==> config.mk <==
export PLATFORM = asap7
export DESIGN_NAME = exe_mem_alu_stage
export DESIGN_NICKNAME = d
export VERILOG_FILES = /design/src/rtl/exe_pkg.sv /design/src/rtl/exe_mem_alu_stage_alu_core.sv /design/src/rtl/exe_mem_alu_stage.sv
export SDC_FILE = /design/constraint.sdc
export NUM_CORES = 1
export LEC_CHECK = 0
export BUFFER_PORTS_ARGS = -buffer_cell BUFx4_ASAP7_75t_R
export CORE_MARGIN = 1
export CORE_UTILIZATION = 45
export CORNER = WC
export DETAILED_ROUTE_END_ITERATION = 10
export HOLD_SLACK_MARGIN = 5.0
export PLACE_DENSITY = 0.67
export RECOVER_POWER = 25
export SYNTH_ARGS = -nofsm -noshare
export SYNTH_HDL_FRONTEND = slang
export SYNTH_SLANG_ARGS = --single-unit
export TNS_END_PERCENT = 5
==> constraint.sdc <==
# times in ps, capacitances in fF
create_clock -name clk -period 1250 [get_ports clk]
set_input_delay 187.5 -clock clk [delete_from_list [all_inputs] [get_ports clk]]
set_output_delay 187.5 -clock clk [all_outputs]
set_load 2 [all_outputs]
==> src/rtl/exe_pkg.sv <==
// Shared definitions for the execute stage: ALU op codes and control-bit positions.
// Imported by the ALU core and the EX/MEM latch.
package exe_pkg;

  localparam int DATA_W_DEF     = 32;
  localparam int REG_ADDR_W_DEF = 5;

  localparam logic [3:0] ALU_LWSW = 4'd0;
  localparam logic [3:0] ALU_ADD  = 4'd1;
  localparam logic [3:0] ALU_SUB  = 4'd2;
  localparam logic [3:0] ALU_AND  = 4'd3;
  localparam logic [3:0] ALU_OR   = 4'd4;
  localparam logic [3:0] ALU_SLL  = 4'd5;
  localparam logic [3:0] ALU_SRL  = 4'd6;
  localparam logic [3:0] ALU_BEQ  = 4'd7;
  localparam logic [3:0] ALU_BNE  = 4'd8;
  localparam logic [3:0] ALU_SLT  = 4'd9;
  localparam logic [3:0] ALU_BAD  = 4'd15;

  // memCtrl = {memRead, memWrite}, wbCtrl = {regWrite, memToReg}
  localparam int MEM_READ_BIT    = 1;
  localparam int MEM_WRITE_BIT   = 0;
  localparam int WB_REGWRITE_BIT = 1;
  localparam int WB_MEMTOREG_BIT = 0;

endpackage

==> src/rtl/exe_mem_alu_stage_alu_core.sv <==
// Purely combinational ALU: op, A, B, shamt -> result, zero, illegal.
// Arithmetic wraps; illegal codes yield a zero result.
module alu_core
  import exe_pkg::*;
#(
  parameter int DATA_W = DATA_W_DEF
) (
  input  logic [3:0]        op,
  input  logic [DATA_W-1:0] a,
  input  logic [DATA_W-1:0] b,
  input  logic [4:0]        shamt,
  output logic [DATA_W-1:0] result,
  output logic              zero,
  output logic              illegal
);

  logic slt_bit;

  assign slt_bit = $signed(a) < $signed(b);

  always_comb begin
    result  = '0;
    illegal = 1'b0;
    case (op)
      ALU_LWSW,
      ALU_ADD:  result = a + b;
      ALU_SUB,
      ALU_BEQ,
      ALU_BNE:  result = a - b;
      ALU_AND:  result = a & b;
      ALU_OR:   result = a | b;
      ALU_SLL:  result = b << shamt;
      ALU_SRL:  result = b >> shamt;
      ALU_SLT:  result = {{(DATA_W-1){1'b0}}, slt_bit};
      default:  illegal = 1'b1;
    endcase
  end

  assign zero = (result == '0);

endmodule

==> src/rtl/exe_mem_alu_stage.sv <==
// Execute stage: ALU, beq/bne resolution, branch target and the EX/MEM latch.
// Latch priority: reset, flush (bubble), stall (hold), load.
module exe_mem_alu_stage
  import exe_pkg::*;
#(
  parameter int DATA_W     = DATA_W_DEF,
  parameter int REG_ADDR_W = REG_ADDR_W_DEF
) (
  input  logic                  clk,
  input  logic                  reset,
  input  logic [3:0]            aluOp,
  input  logic [DATA_W-1:0]     srcA,
  input  logic [DATA_W-1:0]     srcB,
  input  logic [4:0]            shamt,
  input  logic [DATA_W-1:0]     pcPlus4,
  input  logic [DATA_W-1:0]     offset,
  input  logic [REG_ADDR_W-1:0] writeRegIn,
  input  logic [1:0]            memCtrlIn,
  input  logic [1:0]            wbCtrlIn,
  input  logic                  inValid,
  input  logic                  stall,
  input  logic                  flush,
  output logic [DATA_W-1:0]     aluResult,
  output logic [DATA_W-1:0]     storeData,
  output logic                  zero,
  output logic                  branchTaken,
  output logic [DATA_W-1:0]     branchTarget,
  output logic [REG_ADDR_W-1:0] writeRegOut,
  output logic [1:0]            memCtrlOut,
  output logic [1:0]            wbCtrlOut,
  output logic                  outValid,
  output logic                  illegalOp
);

  logic [DATA_W-1:0]     alu_res;
  logic                  alu_zero;
  logic                  alu_ill;

  logic [DATA_W-1:0]     res_q, sd_q, tgt_q, tgt_d;
  logic                  zero_q, taken_q, taken_d;
  logic                  valid_q, ill_q, load;
  logic [REG_ADDR_W-1:0] wr_q;
  logic [1:0]            mem_q, wb_q, mem_d, wb_d;

  alu_core #(.DATA_W(DATA_W)) u_alu (
    .op      (aluOp),
    .a       (srcA),
    .b       (srcB),
    .shamt   (shamt),
    .result  (alu_res),
    .zero    (alu_zero),
    .illegal (alu_ill)
  );

  assign tgt_d   = pcPlus4 + (offset << 2);
  assign taken_d = inValid &
                   (((aluOp == ALU_BEQ) & alu_zero) |
                    ((aluOp == ALU_BNE) & ~alu_zero));
  // bubbles keep their data but never write anything
  assign mem_d   = inValid ? memCtrlIn : 2'b00;
  assign wb_d    = inValid ? wbCtrlIn  : 2'b00;
  assign load    = ~flush & ~stall;

  always_ff @(posedge clk or posedge reset) begin
    if (reset) begin
      res_q   <= '0;
      sd_q    <= '0;
      zero_q  <= 1'b0;
      taken_q <= 1'b0;
      tgt_q   <= '0;
      wr_q    <= '0;
      mem_q   <= 2'b00;
      wb_q    <= 2'b00;
      valid_q <= 1'b0;
    end else if (flush) begin
      res_q   <= '0;
      sd_q    <= '0;
      zero_q  <= 1'b0;
      taken_q <= 1'b0;
      tgt_q   <= '0;
      wr_q    <= '0;
      mem_q   <= 2'b00;
      wb_q    <= 2'b00;
      valid_q <= 1'b0;
    end else if (!stall) begin
      res_q   <= alu_res;
      sd_q    <= srcB;
      zero_q  <= alu_zero;
      taken_q <= taken_d;
      tgt_q   <= tgt_d;
      wr_q    <= writeRegIn;
      mem_q   <= mem_d;
      wb_q    <= wb_d;
      valid_q <= inValid;
    end
  end

  always_ff @(posedge clk or posedge reset) begin
    if (reset)
      ill_q <= 1'b0;
    else if (load && inValid && alu_ill)
      ill_q <= 1'b1;
  end

  assign aluResult    = res_q;
  assign storeData    = sd_q;
  assign zero         = zero_q;
  assign branchTaken  = taken_q;
  assign branchTarget = tgt_q;
  assign writeRegOut  = wr_q;
  assign memCtrlOut   = mem_q;
  assign wbCtrlOut    = wb_q;
  assign outValid     = valid_q;
  assign illegalOp    = ill_q;

endmodule
# Yosys cells after proc, flatten, opt, wreduce, memory -nomap -nowiden
# Index checks and enable logic that the tools add are counted.
classes:
  add_sub_neg: 3
  magnitude_cmp: 1
  eq_ne: 10
  shift: 2
  n_mux: 22
  n_bitwise: 10
  reduce_logical: 7
ops:
  columns: ["cell", "count"]
  rows:
  - ["$pmux 32 s7", 1]
  - ["$mux 32", 6]
  - ["$add 32x32->32", 2]
  - ["$and 32x32->32", 1]
  - ["$logic_not 32->1", 1]
  - ["$lt 32x32->1", 1]
  - ["$or 32x32->32", 1]
  - ["$shl 32x5->32", 1]
  - ["$shr 32x5->32", 1]
  - ["$sub 32x32->32", 1]
  - ["$eq 4x3->1 const B", 4]
  - ["$mux 2", 6]
  - ["$mux 5", 2]
  - ["$reduce_or 10->1", 1]
  - ["$eq 4x2->1 const B", 2]
  - ["$eq 4x4->1 const B", 2]
  - ["$mux 1", 7]
  - ["$and 1x1->1", 4]
  - ["$eq 4x1->1 const B", 1]
  - ["$logic_not 4->1", 1]
  - ["$not 1->1", 3]
  - ["$reduce_or 3->1", 1]
  - ["$logic_and 1x1->1", 2]
  - ["$ne 2x1->1 const B", 1]
  - ["2 further kinds", 2]
word_totals:
  ff_bits: 109
  input_bits: 151
  wordCells: 65

# Longest topological paths before layout
# Gate-level depths: netlist of run 1.
depth:
  depth_word: 10
  mapped_depth: 22
  mapped_depth_nobuf: 21

# Hierarchy
# A second synthesis of run 1 with hierarchy kept.
hier_totals:
  hier_cells: 2227
  hier_area_um2: 254.771
modules_own_cells:
  columns: ["module", "n_inst", "cells_each", "area_each_um2", "seq_area_each_um2"]
  rows:
  - ["alu_core", 1, 1425, 149.183, 0.000]
  - ["exe_mem_alu_stage", 1, 802, 105.588, 41.320]

# Worst setup path before layout of run 1
# No wires, ideal clock.
synth_timing:
  path_kind: "input -> register"
  start: "input port srcB[6]"
  end: "register taken_q (netlist: branchTaken)"
  setup_time_ps: 35.4
  arrival_time_ps: 1128.4
  setup_slack_ps: 86.2
  cell_stages: 22
  cell_sequence: "BUFx2 > XNOR2x2 > AND2x2 > AND2x2 > AND2x2 > AO21x1 > AOI221x1 > OA21x2 > MAJx2 > MAJx2 > FAx1 > OR5x1 > AND4x1 > OAI21x1 > AOI211x1 > AND5x2 > AND5x2 > AND4x1 > AND4x1 > AND5x2 > AND2x2 > AO221x2"
synth_between:
  elab_chain_cells: 9
  word_cells_on_any_way: 16
  cone_classes: "add/sub (2); order compare (1); shift (2); mux (3); bitwise (7); reduce/logical (1)"
synth_lines:
  columns: ["element", "line", "rtl"]
  rows:
  - ["start: declaration", "exe_mem_alu_stage.sv:13", "input logic [DATA_W-1:0] srcB,"]
  - ["$sub 32x32->32 (tied with other cells)", "exe_mem_alu_stage_alu_core.sv:29", "ALU_BNE: result = a - b;"]
  - ["$pmux 32 s7 *", "exe_mem_alu_stage_alu_core.sv:24", "case (op)"]
  - ["$logic_not 32->1 *", "exe_mem_alu_stage_alu_core.sv:39", "assign zero = (result == '0);"]
  - ["$not 1->1", "exe_mem_alu_stage.sv:58", "((aluOp == ALU_BNE) & ~alu_zero));"]
  - ["$and 1x1->1", "exe_mem_alu_stage.sv:58", null]
  - ["$or 1x1->1 *", "exe_mem_alu_stage.sv:57", "(((aluOp == ALU_BEQ) & alu_zero) |"]
  - ["$and 1x1->1 *", "exe_mem_alu_stage.sv:56", "assign taken_d = inValid &"]
  - ["$mux 1 *", "exe_mem_alu_stage.sv:85", "end else if (!stall) begin"]
  - ["$mux 1 *", "exe_mem_alu_stage.sv:75", "end else if (flush) begin"]
  - ["end signal: assignment", "exe_mem_alu_stage.sv:89", "taken_q <= taken_d;"]
  - ["end: declaration", "exe_mem_alu_stage.sv:40", "logic zero_q, taken_q, taken_d;"]
# Every way passes the cells marked *; elsewhere a longest branch is shown, timed or not. The select of a mux whose other input is x is not followed.
# A chain may end at the register's enable or synchronous reset.

# Worst setup path after layout of run 1
layout_timing:
  start: "input port srcB[11]"
  end: "register taken_q (netlist: branchTaken)"
# Same word-level chain as after synthesis.

==> results.md, run 1 <==
- Crit path capture type: register
- F_max: between 800 and 900 MHz
- Register area share after synthesis: between 10% and 20%
- Final GP Congestion: around 0.67
- Total track usage: 14.26%
- Yosys top cell by area: DFFASRHQNx1
- CTS Buf Count: 9
- CP startpoint: srcB[11]
- Design area: between 200 and 300 um2
- Compound-Gate Fraction of Synth Area: a little over a third
- Hold path cells: 1
- Buffers on Ports: about 260
- DRC viols: 0
- Outcome: finished, violations left
- Max-cap violations: 0
- Dpl cell area: 269.8 um2
- Die height: around 25 um
- Via count: approximately 22000
- 1st-iter DRT viols: just over 600
- Leakage power: roughly 3 uW
- Quantity of gates resized following cts: 0
- Reg2Reg Setup Slack: ~1000 ps
- Synth top area cells: DFFASRHQNx1 (17%), AO21x1 (8.4%), AND2x2 (7.9%), OA211x2 (5.5%), XOR2x2 (5.1%)
- Area Overhead vs Synth: 13.23%
- Total core area: approximately 530 um2
- Headroom to the max-slew limit: -101.3%
- First-pass GRT wire length: roughly 11000 um
- Drt via density: slightly below 9
- Post-Route WL: slightly below 8000 um
- Slew Limit Fails: ~110
- Class of the most critical setup path: input port to register
- Ant diodes: 0
- Final HPWL DP: between 6000 and 7000 um
- Largest net degree at the start of global routing: 64
- RSZ-0062 raised after global routing: no
- Yosys top cell area share: roughly 17%
- Hold endpoint: branchTarget[25]$_DFFE_PP0P_
- Overall die width: between 20 and 30 um
- Routed Antenna Nets: 0
- Setup tns final: 0 ps
- Xor/xnor share of the synthesized area: under 10%
- Distinct cells, synth: 51
- DR WL/cell: 3.094 um
- Clock Skew: 0 ps
- Worst Path Required: 1307 ps
- Buf/Inv on CP: 1
- Power per cell area: approximately 1200 nW/um2
- Fin. Hold Viols: 0
- Hold Buf Count CTS: 0
- CTS clk-pin slew, worst paths: ~34 ps
- Slowest cell delay on critical path: about 66 ps
- Commonest non-fill, non-tap cell in the layout: BUFx4
- Worst r2r dst: writeRegOut[1]$_DFFE_PP0P_
- Most frequent cells in the layout: BUFx4 (256), AO21x1 (231), AND2x2 (218)
- M2 wire length: roughly 2700 um
- Yosys warns: 1
- Largest family of logic cells by synthesized area: compound AO/OA/AOI/OAI gates
- Post-synthesis simple-gate area fraction: 22.19%
- Async set-or-reset flop fraction in the synthesized netlist: between 90% and 100%
- Mapped Cells: approximately 2000
- Avg Cell Area, Syn: around 0.12 um2
- Post-CTS Setup Inserts: 0
- Critical path's top delay family: simple AND/OR/NAND/NOR gates
- Worst path cell trace: BUFx4 -> XOR2x2 -> OR2x2 -> NOR2x1 -> AND2x2 -> AO21x1 -> AOI221x1 -> OA21x2 -> MAJx2 -> MAJx2 -> FAx1 -> OR5x1 -> AND4x1 -> OAI21x1 -> AOI211x1 -> AND5x2 -> AND5x2 -> AND4x1 -> AND4x1 -> AND5x2 -> AND2x2 -> AO221x2
- Min-Delay Startpoint: branchTarget[25]$_DFFE_PP0P_
- Adder-Cell Fraction of Synth Area: about 5.3%
- Final #Nets: 2498
- Die area: about 630 um2
- CP arrival: around 1200 ps
- M3 wire len: between 3000 and 4000 um
- Fraction of layout cells with a size suffix above 1: roughly 48%
- Initial core utilization: around 45%
- CP startpoint kind: input port
- Peak VDD IR: ~0.0007 V
- DR pass1 iterations: 4
- TritonCTS clock tree: built
- Fin Hold WS: between 80 and 90 ps
- Global route overflow: 0
- Worst Reg-to-Reg Cells: 4
- Clock Sinks: between 100 and 150
- Setup violators final: 0
- Clock Path Buffers: 2
- Dominant synthesized flop cell: DFFASRHQNx1
- Total Power: 321.2 uW
- Post-synthesis register bit count: approximately 110
- Hold Path Class: register to register
- Final worst path period share: between 90% and 100%
- Final Critical Period: approximately 1200 ps
- Slowest CP cell: AND5x2
- RR Startpoint: writeRegOut[1]$_DFFE_PP0P_
- Crit-path max FO: 6
- Failing checks: slew limit
- Root Driver: BUFx8
- FP Rows: 85
- Worst-skew pair later-pin latency: between 80 and 90 ps
- H-tree Lvls: 3
- Vias in the first global route: about 19000
- M4 WL post-DR: 1015 um
- Mapped cell area: ~240 um2
- # IOs: 260
- Slew @ Worst Pin: 644.0 ps
## worst register-to-register path: cells and delay by family (launching register included)
kind,cells,stage delay [ps]
AOI/OAI and AO/OA,1,25
buffers and inverters,1,24
DFF,1,91
and+or+nand+nor,2,61
## report_power, final
group / total, uW / internal, uW / leakage [uW] / switching, uW
clock: 57.0 / 24.9 / 0.0463 / 32.1
combinational: 201 / 98.7 / 2.79 / 99.7
sequential: 63.1 / 60.2 / 0.219 / 2.62
## synth_stat cells (all sizes together) (15+ instances only)
master / n
XNOR2: 71
AOI22: 15
AOI211: 26
AOI21: 31
NOR2: 55
AO21: 232
INV: 198
OR2: 44
DFFASRHQN: 109
AND2: 218
BUF: 178
MAJ: 92
OA211: 113
AND4: 27
AND3: 55
OR3: 55
AO22: 46
AO221: 34
XOR2: 76
OAI22: 32
NAND2: 95
OAI21: 29
AOI221: 18
AO32: 30
OA21: 94
## worst max-delay path by stage
stage | to | slack, ps | cells after the start
2_1_floorplan | branchTaken$_DFFE_PP0P_ | 86 | 22
3_3_place_gp | branchTaken$_DFFE_PP0P_ | 19 | 22
3_5_place_dp | branchTaken$_DFFE_PP0P_ | 17 | 22
4_1_cts | branchTaken$_DFFE_PP0P_ | 112 | 22
5_1_grt | branchTaken$_DFFE_PP0P_ | 96 | 22
6_report | branchTaken$_DFFE_PP0P_ | 98 | 22
## metal layers
layer / share of wire (%) / global-route usage (%) / vias to the layer above
M5: 5.2 / 4.714 / 10
M2: 34 / 31.97 / 12020
M1: - / - / 7800
M7: 0 / 0 / -
M3: 48 / 28.55 / 1870
M6: 0.077 / 0 / 0
M4: 13 / 4.300 / 297
## stage by stage
stage	worst slack, ps	std cells	utilization, %
2_1_floorplan	86.19	2161	-
6_report	97.65	2518	51.45
5_1_grt	96.05	2518	51.45
3_3_place_gp	19.43	2502	50.86
4_1_cts	112.0	2518	51.47
3_5_place_dp	16.95	2502	50.86
## flip-flops by register name, indices dropped and copies added, names as in the netlist
name and count:
aluResult 32, branchTaken 1, branchTarget 32, illegalOp 1, memCtrlOut 2, outValid 1
storeData 32, wbCtrlOut 2, writeRegOut 5, zero 1
## kinds of logic after synthesis
kind of cell	Yosys count
flops	109
buf+inv	376
xor+xnor	147
simple gates	585
other cells	1
compound gates	739
fa+ha+maj	96
## area by class of cell
class	count	area (um2)
fill	2794	257.5
clock buffer	10	1.779
multi-input combinational	1567	176.7
clock inverter	6	1.473
tie	109	4.768
sequential	109	41.32
tap	170	4.957
inverter	198	8.763
timing repair buffer	349	33.14
Power figures use the tool's default switching activity.
==> run 2: changes to the inputs <==
--- a/config.mk
+++ b/config.mk
@@ -13,6 +13,7 @@
 export HOLD_SLACK_MARGIN = 5.0
 export PLACE_DENSITY = 0.67
 export RECOVER_POWER = 25
+export SKIP_CTS_REPAIR_TIMING = 1
 export SYNTH_ARGS = -nofsm -noshare
 export SYNTH_HDL_FRONTEND = slang
 export SYNTH_SLANG_ARGS = --single-unit
==> constraint.sdc (replaced) <==
# times in ps, capacitances in fF
create_clock -name clk -period 1250 [get_ports clk]
set_input_delay 250 -clock clk [delete_from_list [all_inputs] [get_ports clk]]
set_output_delay 250 -clock clk [all_outputs]
set_load 2 [all_outputs]
==> results.md, run 2 (synthesis results as in run 1) <==
- Commonest non-fill, non-tap cell in the layout: BUFx4
- Final GP Congestion: 0.6712
- CTS clk-pin slew, worst paths: roughly 34 ps
- DR pass1 iterations: 5
- DRC viols: 0
- P_sw: about 140 uW
- RSZ-0062 raised after global routing: no
- Placed cell count: about 2600
- Sw Share: 42.04%
- Area Overhead vs Synth: 15.10%
- Post-Layout Cell Count: 2585
- Total core area: roughly 530 um2
- Via count: about 22000
- Final worst path period share: between 90% and 100%
- Post-Route WL: between 7000 and 8000 um
- Hold Path Class: register to register
- Clock Path Buffers: 2
- Routed Antenna Nets: 0
- First-pass GRT wire length: roughly 11000 um
- Clock Sinks: 109
- Root Driver: BUFx8
- TritonCTS clock tree: built
- Buf/Inv on CP: 2
- Outcome: finished, violations left
- Setup violators final: 0
- Worst-skew pair later-pin latency: slightly above 80 ps
- Vias in the first global route: 18990
- Die height: about 25 um
- Headroom to the max-slew limit: -134.2%
- Overall die width: 25.14 um
- Leakage power: 3.122 uW
- Failing checks: capacitance limit, slew limit
- Setup tns final: 0 ps
- Slowest cell delay on critical path: 68 ps
- Final Critical Period: approximately 1200 ps
- Fraction of layout cells with a size suffix above 1: approximately 49%
- Fin. Hold Viols: 0
- Final HPWL DP: about 6400 um
- Initial core utilization: a little under half
- Buffers on Ports: 257
- P_int: 184.6 uW
- CP startpoint kind: input port
- FP Rows: between 80 and 90
- Class of the most critical setup path: input port to register
- Reg power frac: ~20%
- Crit-path max FO: 3
- Slew @ Worst Pin: approximately 750 ps
- CTS Buf Count: 9
- Final #Nets: 2565
- Slowest CP cell: AO222x2
- Worst path cell trace: BUFx4 -> INVx1 -> AO21x1 -> AO222x2 -> OAI21x1 -> AO21x1 -> AOI221x1 -> OA21x2 -> MAJx2 -> MAJx2 -> FAx1 -> OR5x1 -> AND4x1 -> OAI21x1 -> AOI211x1 -> AND5x2 -> AND5x2 -> AND4x1 -> AND4x1 -> AND5x2 -> AND2x2 -> AO221x2
- Total track usage: roughly 14%
- Worst Path Required: 1304 ps
- Most frequent cells in the layout: BUFx4 (255), AO21x1 (231), AND2x2 (218)
- Drt via density: around 8.6
- Dpl cell area: around 270 um2
- Power per cell area: 1167 nW/um2
- Comb power frac: between 60% and 70%
- Peak VDD IR: ~0.00063 V
- Die area: ~630 um2
- Clk network pwr share: between 10% and 20%
- DR WL/cell: a little over 3 um
- Worst slack at placement: -33.23 ps
- Largest net degree at the start of global routing: 60
- # IOs: between 200 and 300
- Ant diodes: 0
- H-tree Lvls: 3
- Design area: 277.4 um2
- F_max: between 800 and 900 MHz
- Final WS setup: 55.46 ps
- Global route overflow: 0
- CP arrival: roughly 1200 ps
- 1st-iter DRT viols: about 700
- Max-cap violations: 1
- Critical path's top delay family: simple AND/OR/NAND/NOR gates
- Clock Skew: 0 ps
- Slew Limit Fails: 172
- Crit path capture type: register
-- run 2: cell count changes in the layout (fill, tap and decap cells not counted), sizes merged --
cell,delta
CKINVDC,-2
BUF,+66
INV,+3
-- run 2: path summary, 6_finish.rpt --
check / from / endpoint / slack [ps] / cells after the start
max: srcA[1] / branchTaken$_DFFE_PP0P_ / 55 / 22
min: branchTarget[25]$_DFFE_PP0P_ / branchTarget[25]$_DFFE_PP0P_ / 82 / 1
max reg2reg: writeRegOut[2]$_DFFE_PP0P_ / writeRegOut[2]$_DFFE_PP0P_ / 1024 / 4
min reg2reg: branchTarget[25]$_DFFE_PP0P_ / branchTarget[25]$_DFFE_PP0P_ / 82 / 1
max in group asynchronous: reset / storeData[21]$_DFFE_PP0P_ / 436 / 3
min in group asynchronous: reset / storeData[3]$_DFFE_PP0P_ / 386 / 2
-- run 2: layout make-up --
type,count,area (um2)
clock buffer,9,1.575
clock inverter,7,1.225
fill,2968,253.0
inverter,198,8.777
multi-input combinational,1567,176.7
sequential,109,41.32
tap,170,4.957
tie,109,4.768
timing repair buffer,416,38.10
-- run 2: through the flow --
step / hold slack [ps] / power (uW) / utilization [%]
6_report: 82.40 / 323.9 / 52.30
5_1_grt: 84.88 / 334.4 / 52.30
3_5_place_dp: 83.29 / 267.0 / 51.80
3_3_place_gp: 82.10 / 266.0 / 51.80
4_1_cts: 82.93 / 322.6 / 52.33
2_1_floorplan: 77.99 / 219.5 / -
-- run 2: power groups by stage --
stage / clock network, uW / registers, uW / logic, uW
final: 55.8 / 63.0 / 205
after floorplan: 0 / 64.2 / 155
after global placement: 0 / 64.4 / 202
after CTS: 56.6 / 63.0 / 203
after detailed placement: 0 / 64.5 / 202
after global routing: 59.4 / 63.3 / 212
-- run 2: routing by layer --
metal,wire [um],up-vias,part of all wire (%),GRT usage (%)
M2,2631,12080,34,32.24
M3,3775,1939,48,28.85
M4,1105,303,14,5.112
M1,-,7933,-,-
M6,10,0,0.13,0
M5,329,10,4.2,3.918
M7,0,-,0,0
==> run 3: changes to the inputs <==
--- a/config.mk
+++ b/config.mk
@@ -5,13 +5,13 @@
 export SDC_FILE = /design/constraint.sdc
 export NUM_CORES = 1
 export LEC_CHECK = 0
-export BUFFER_PORTS_ARGS = -buffer_cell BUFx4_ASAP7_75t_R
+export BUFFER_PORTS_ARGS = -buffer_cell BUFx2_ASAP7_75t_R
 export CORE_MARGIN = 1
-export CORE_UTILIZATION = 45
+export CORE_UTILIZATION = 60
 export CORNER = WC
 export DETAILED_ROUTE_END_ITERATION = 10
 export HOLD_SLACK_MARGIN = 5.0
-export PLACE_DENSITY = 0.67
+export PLACE_DENSITY = 0.84
 export RECOVER_POWER = 25
 export SKIP_CTS_REPAIR_TIMING = 1
 export SYNTH_ARGS = -nofsm -noshare
==> results.md, run 3 (synthesis results as in run 1) <==
- Die height: 22.04 um
- Slowest CP cell: AND5x2
- Most frequent cells in the layout: BUFx2 (400), AO21x1 (231), AND2x2 (218)
- Root Driver: BUFx4
- Slowest cell delay on critical path: 66 ps
- Outcome: finished, violations left
- Fraction of layout cells with a size suffix above 1: 49.38%
- Setup violators final: 0
- First-pass GRT wire length: 10890 um
- Max-cap violations: 0
- Top sig layer: M6
- Overall die width: roughly 22 um
- Class of the most critical setup path: input port to register
- Final WS setup: about 94 ps
- Slew Limit Fails: 112
- Total track usage: ~18%
- Post-Layout Cell Count: 2558
- Routed Antenna Nets: 0
- RSZ-0062 raised after global routing: no
- DR pass1 iterations: 4
- Failing checks: slew limit
- Clock Sinks: roughly 110
- M4 WL post-DR: 1370 um
- F_max: 864.9 MHz
- Vias in the first global route: 19850
- Clock Path Buffers: 2
- Reg2Reg Setup Slack: around 1000 ps
- Setup tns final: 0 ps
- FP Rows: between 70 and 80
- Die area: roughly 490 um2
- CP startpoint kind: input port
- Peak VDD IR: 0.0005541 V
- Fin. Hold Viols: 0
- Worst path cell trace: BUFx2 -> XOR2x2 -> OR2x2 -> NOR2x1 -> AND2x2 -> AO21x1 -> AOI221x1 -> OA21x2 -> MAJx2 -> MAJx2 -> FAx1 -> OR5x1 -> AND4x1 -> OAI21x1 -> AOI211x1 -> AND5x2 -> AND5x2 -> AND4x1 -> AND4x1 -> AND5x2 -> AND2x2 -> AO221x2
- Final Critical Period: 1156 ps
- Largest net degree at the start of global routing: between 60 and 70
- Final #Nets: around 2600
- Drt via density: roughly 9
- 1st-iter DRT viols: 715
- Crit-path max FO: 5
- Worst r2r dst: storeData[6]$_DFFE_PP0P_
- Hold path cells: 1
- Fillers: 2087
- Initial core utilization: between 60 and 70%
- CTS Buf Count: 9
- DR WL/cell: 2.901 um
- Crit path capture type: register
- Hold endpoint: outValid$_DFFE_PP0P_
- CTS clk-pin slew, worst paths: 49 ps
- Post-Route WL: 7422 um
- Min-Delay Startpoint: outValid$_DFFE_PP0P_
- Total core area: 393.8 um2
- Commonest non-fill, non-tap cell in the layout: BUFx2
- M2 wire length: 2146 um
- Final worst path period share: 92.50%
- Power per cell area: roughly 1100 nW/um2
- DRC viols: 0
- Ant diodes: 0
- Clock Skew: 0 ps
- Via count: approximately 22000
- # IOs: between 200 and 300
- Worst Path Required: between 1000 and 1500 ps
- Final HPWL DP: 5998 um
- RR Startpoint: storeData[6]$_DFFE_PP0P_
- TritonCTS clock tree: built
- Final GP Congestion: 0.7317
- Buffers on Ports: 257
- Fin util: 68.09%
- Global route overflow: 0
- Worst-skew pair later-pin latency: approximately 110 ps
- Area Overhead vs Synth: 11.26%
- M3 wire len: about 3400 um
- Placed cell count: 2542
- Leakage power: roughly 2.8 uW
- Hold Path Class: register to register
- Slew @ Worst Pin: around 710 ps
- Worst slack at placement: -22.81 ps
- CP arrival: 1237 ps
- Headroom to the max-slew limit: -120.8%
- H-tree Lvls: 3
- Fin Hold WS: between 80 and 90 ps
- Worst Reg-to-Reg Cells: 4
## run 3: cell count changes in the layout (fill, tap and decap cells not counted)
| cell | before | now |
|---|---|---|
| BUFx2 | 152 | 400 |
| BUFx3 | 4 | 7 |
| BUFx4 | 255 | 9 |
| BUFx5 | 2 | 3 |
| BUFx8 | 9 | 2 |
| CKINVDCx10 | 1 | 0 |
| CKINVDCx8 | 1 | 0 |
| INVx1 | 190 | 191 |
| INVx2 | 8 | 6 |
| INVx3 | 1 | 2 |
| INVx4 | 1 | 0 |
| INVx6 | 0 | 3 |
| INVx8 | 2 | 0 |
## run 3: critical path: cells and delay by family
kind	cells	cell delay (ps)
simple gates	11	530
fa+ha+maj	3	135
buf+inv	1	37
xor+xnor	1	48
compound gates	6	230
## run 3: area by class of cell
| cell class | instances | area (um2) | area share, % |
|---|---|---|---|
| clock buffer | 11 | 1.268 | 0.4730 |
| clock inverter | 5 | 0.5249 | 0.1957 |
| inverter | 198 | 8.777 | 3.273 |
| multi-input combinational | 1567 | 176.7 | 65.90 |
| sequential | 109 | 41.32 | 15.41 |
| tap | 146 | 4.257 | 1.588 |
| tie | 109 | 4.768 | 1.778 |
| timing repair buffer | 413 | 30.53 | 11.39 |
## run 3: where the power goes
group | total [uW] | internal (uW) | switching [uW]
sequential | 62.8 | 59.9 | 2.61
clock | 46.1 | 16.6 | 29.5
combinational | 197 | 94.1 | 99.9
## run 3: worst max-delay path by stage
stage / from / endpoint / slack, ps / cells after the start
final: srcB[9] / branchTaken$_DFFE_PP0P_ / 94 / 22
after global routing: srcB[11] / branchTaken$_DFFE_PP0P_ / 80 / 22
after CTS: srcB[9] / branchTaken$_DFFE_PP0P_ / 98 / 22
after detailed placement: srcB[9] / branchTaken$_DFFE_PP0P_ / -23 / 22
after global placement: srcB[9] / branchTaken$_DFFE_PP0P_ / -13 / 22
after floorplan: srcB[6] / branchTaken$_DFFE_PP0P_ / 24 / 22
## run 3: metrics by stage
stage	area [um2]	total power, uW
floorplan	245.7	219.5
global placement	266.5	254.9
detailed placement	266.5	257.3
CTS	268.3	302.6
global route	268.2	314.9
finish	268.2	305.4
## run 3: metal layers
metal  up-vias  GRT usage (%)
M7           -              0
M6           0              0
M5          16          6.356
M4         431          7.330
M3        2306          35.41
M2       11820          38.62
M1        7928              -
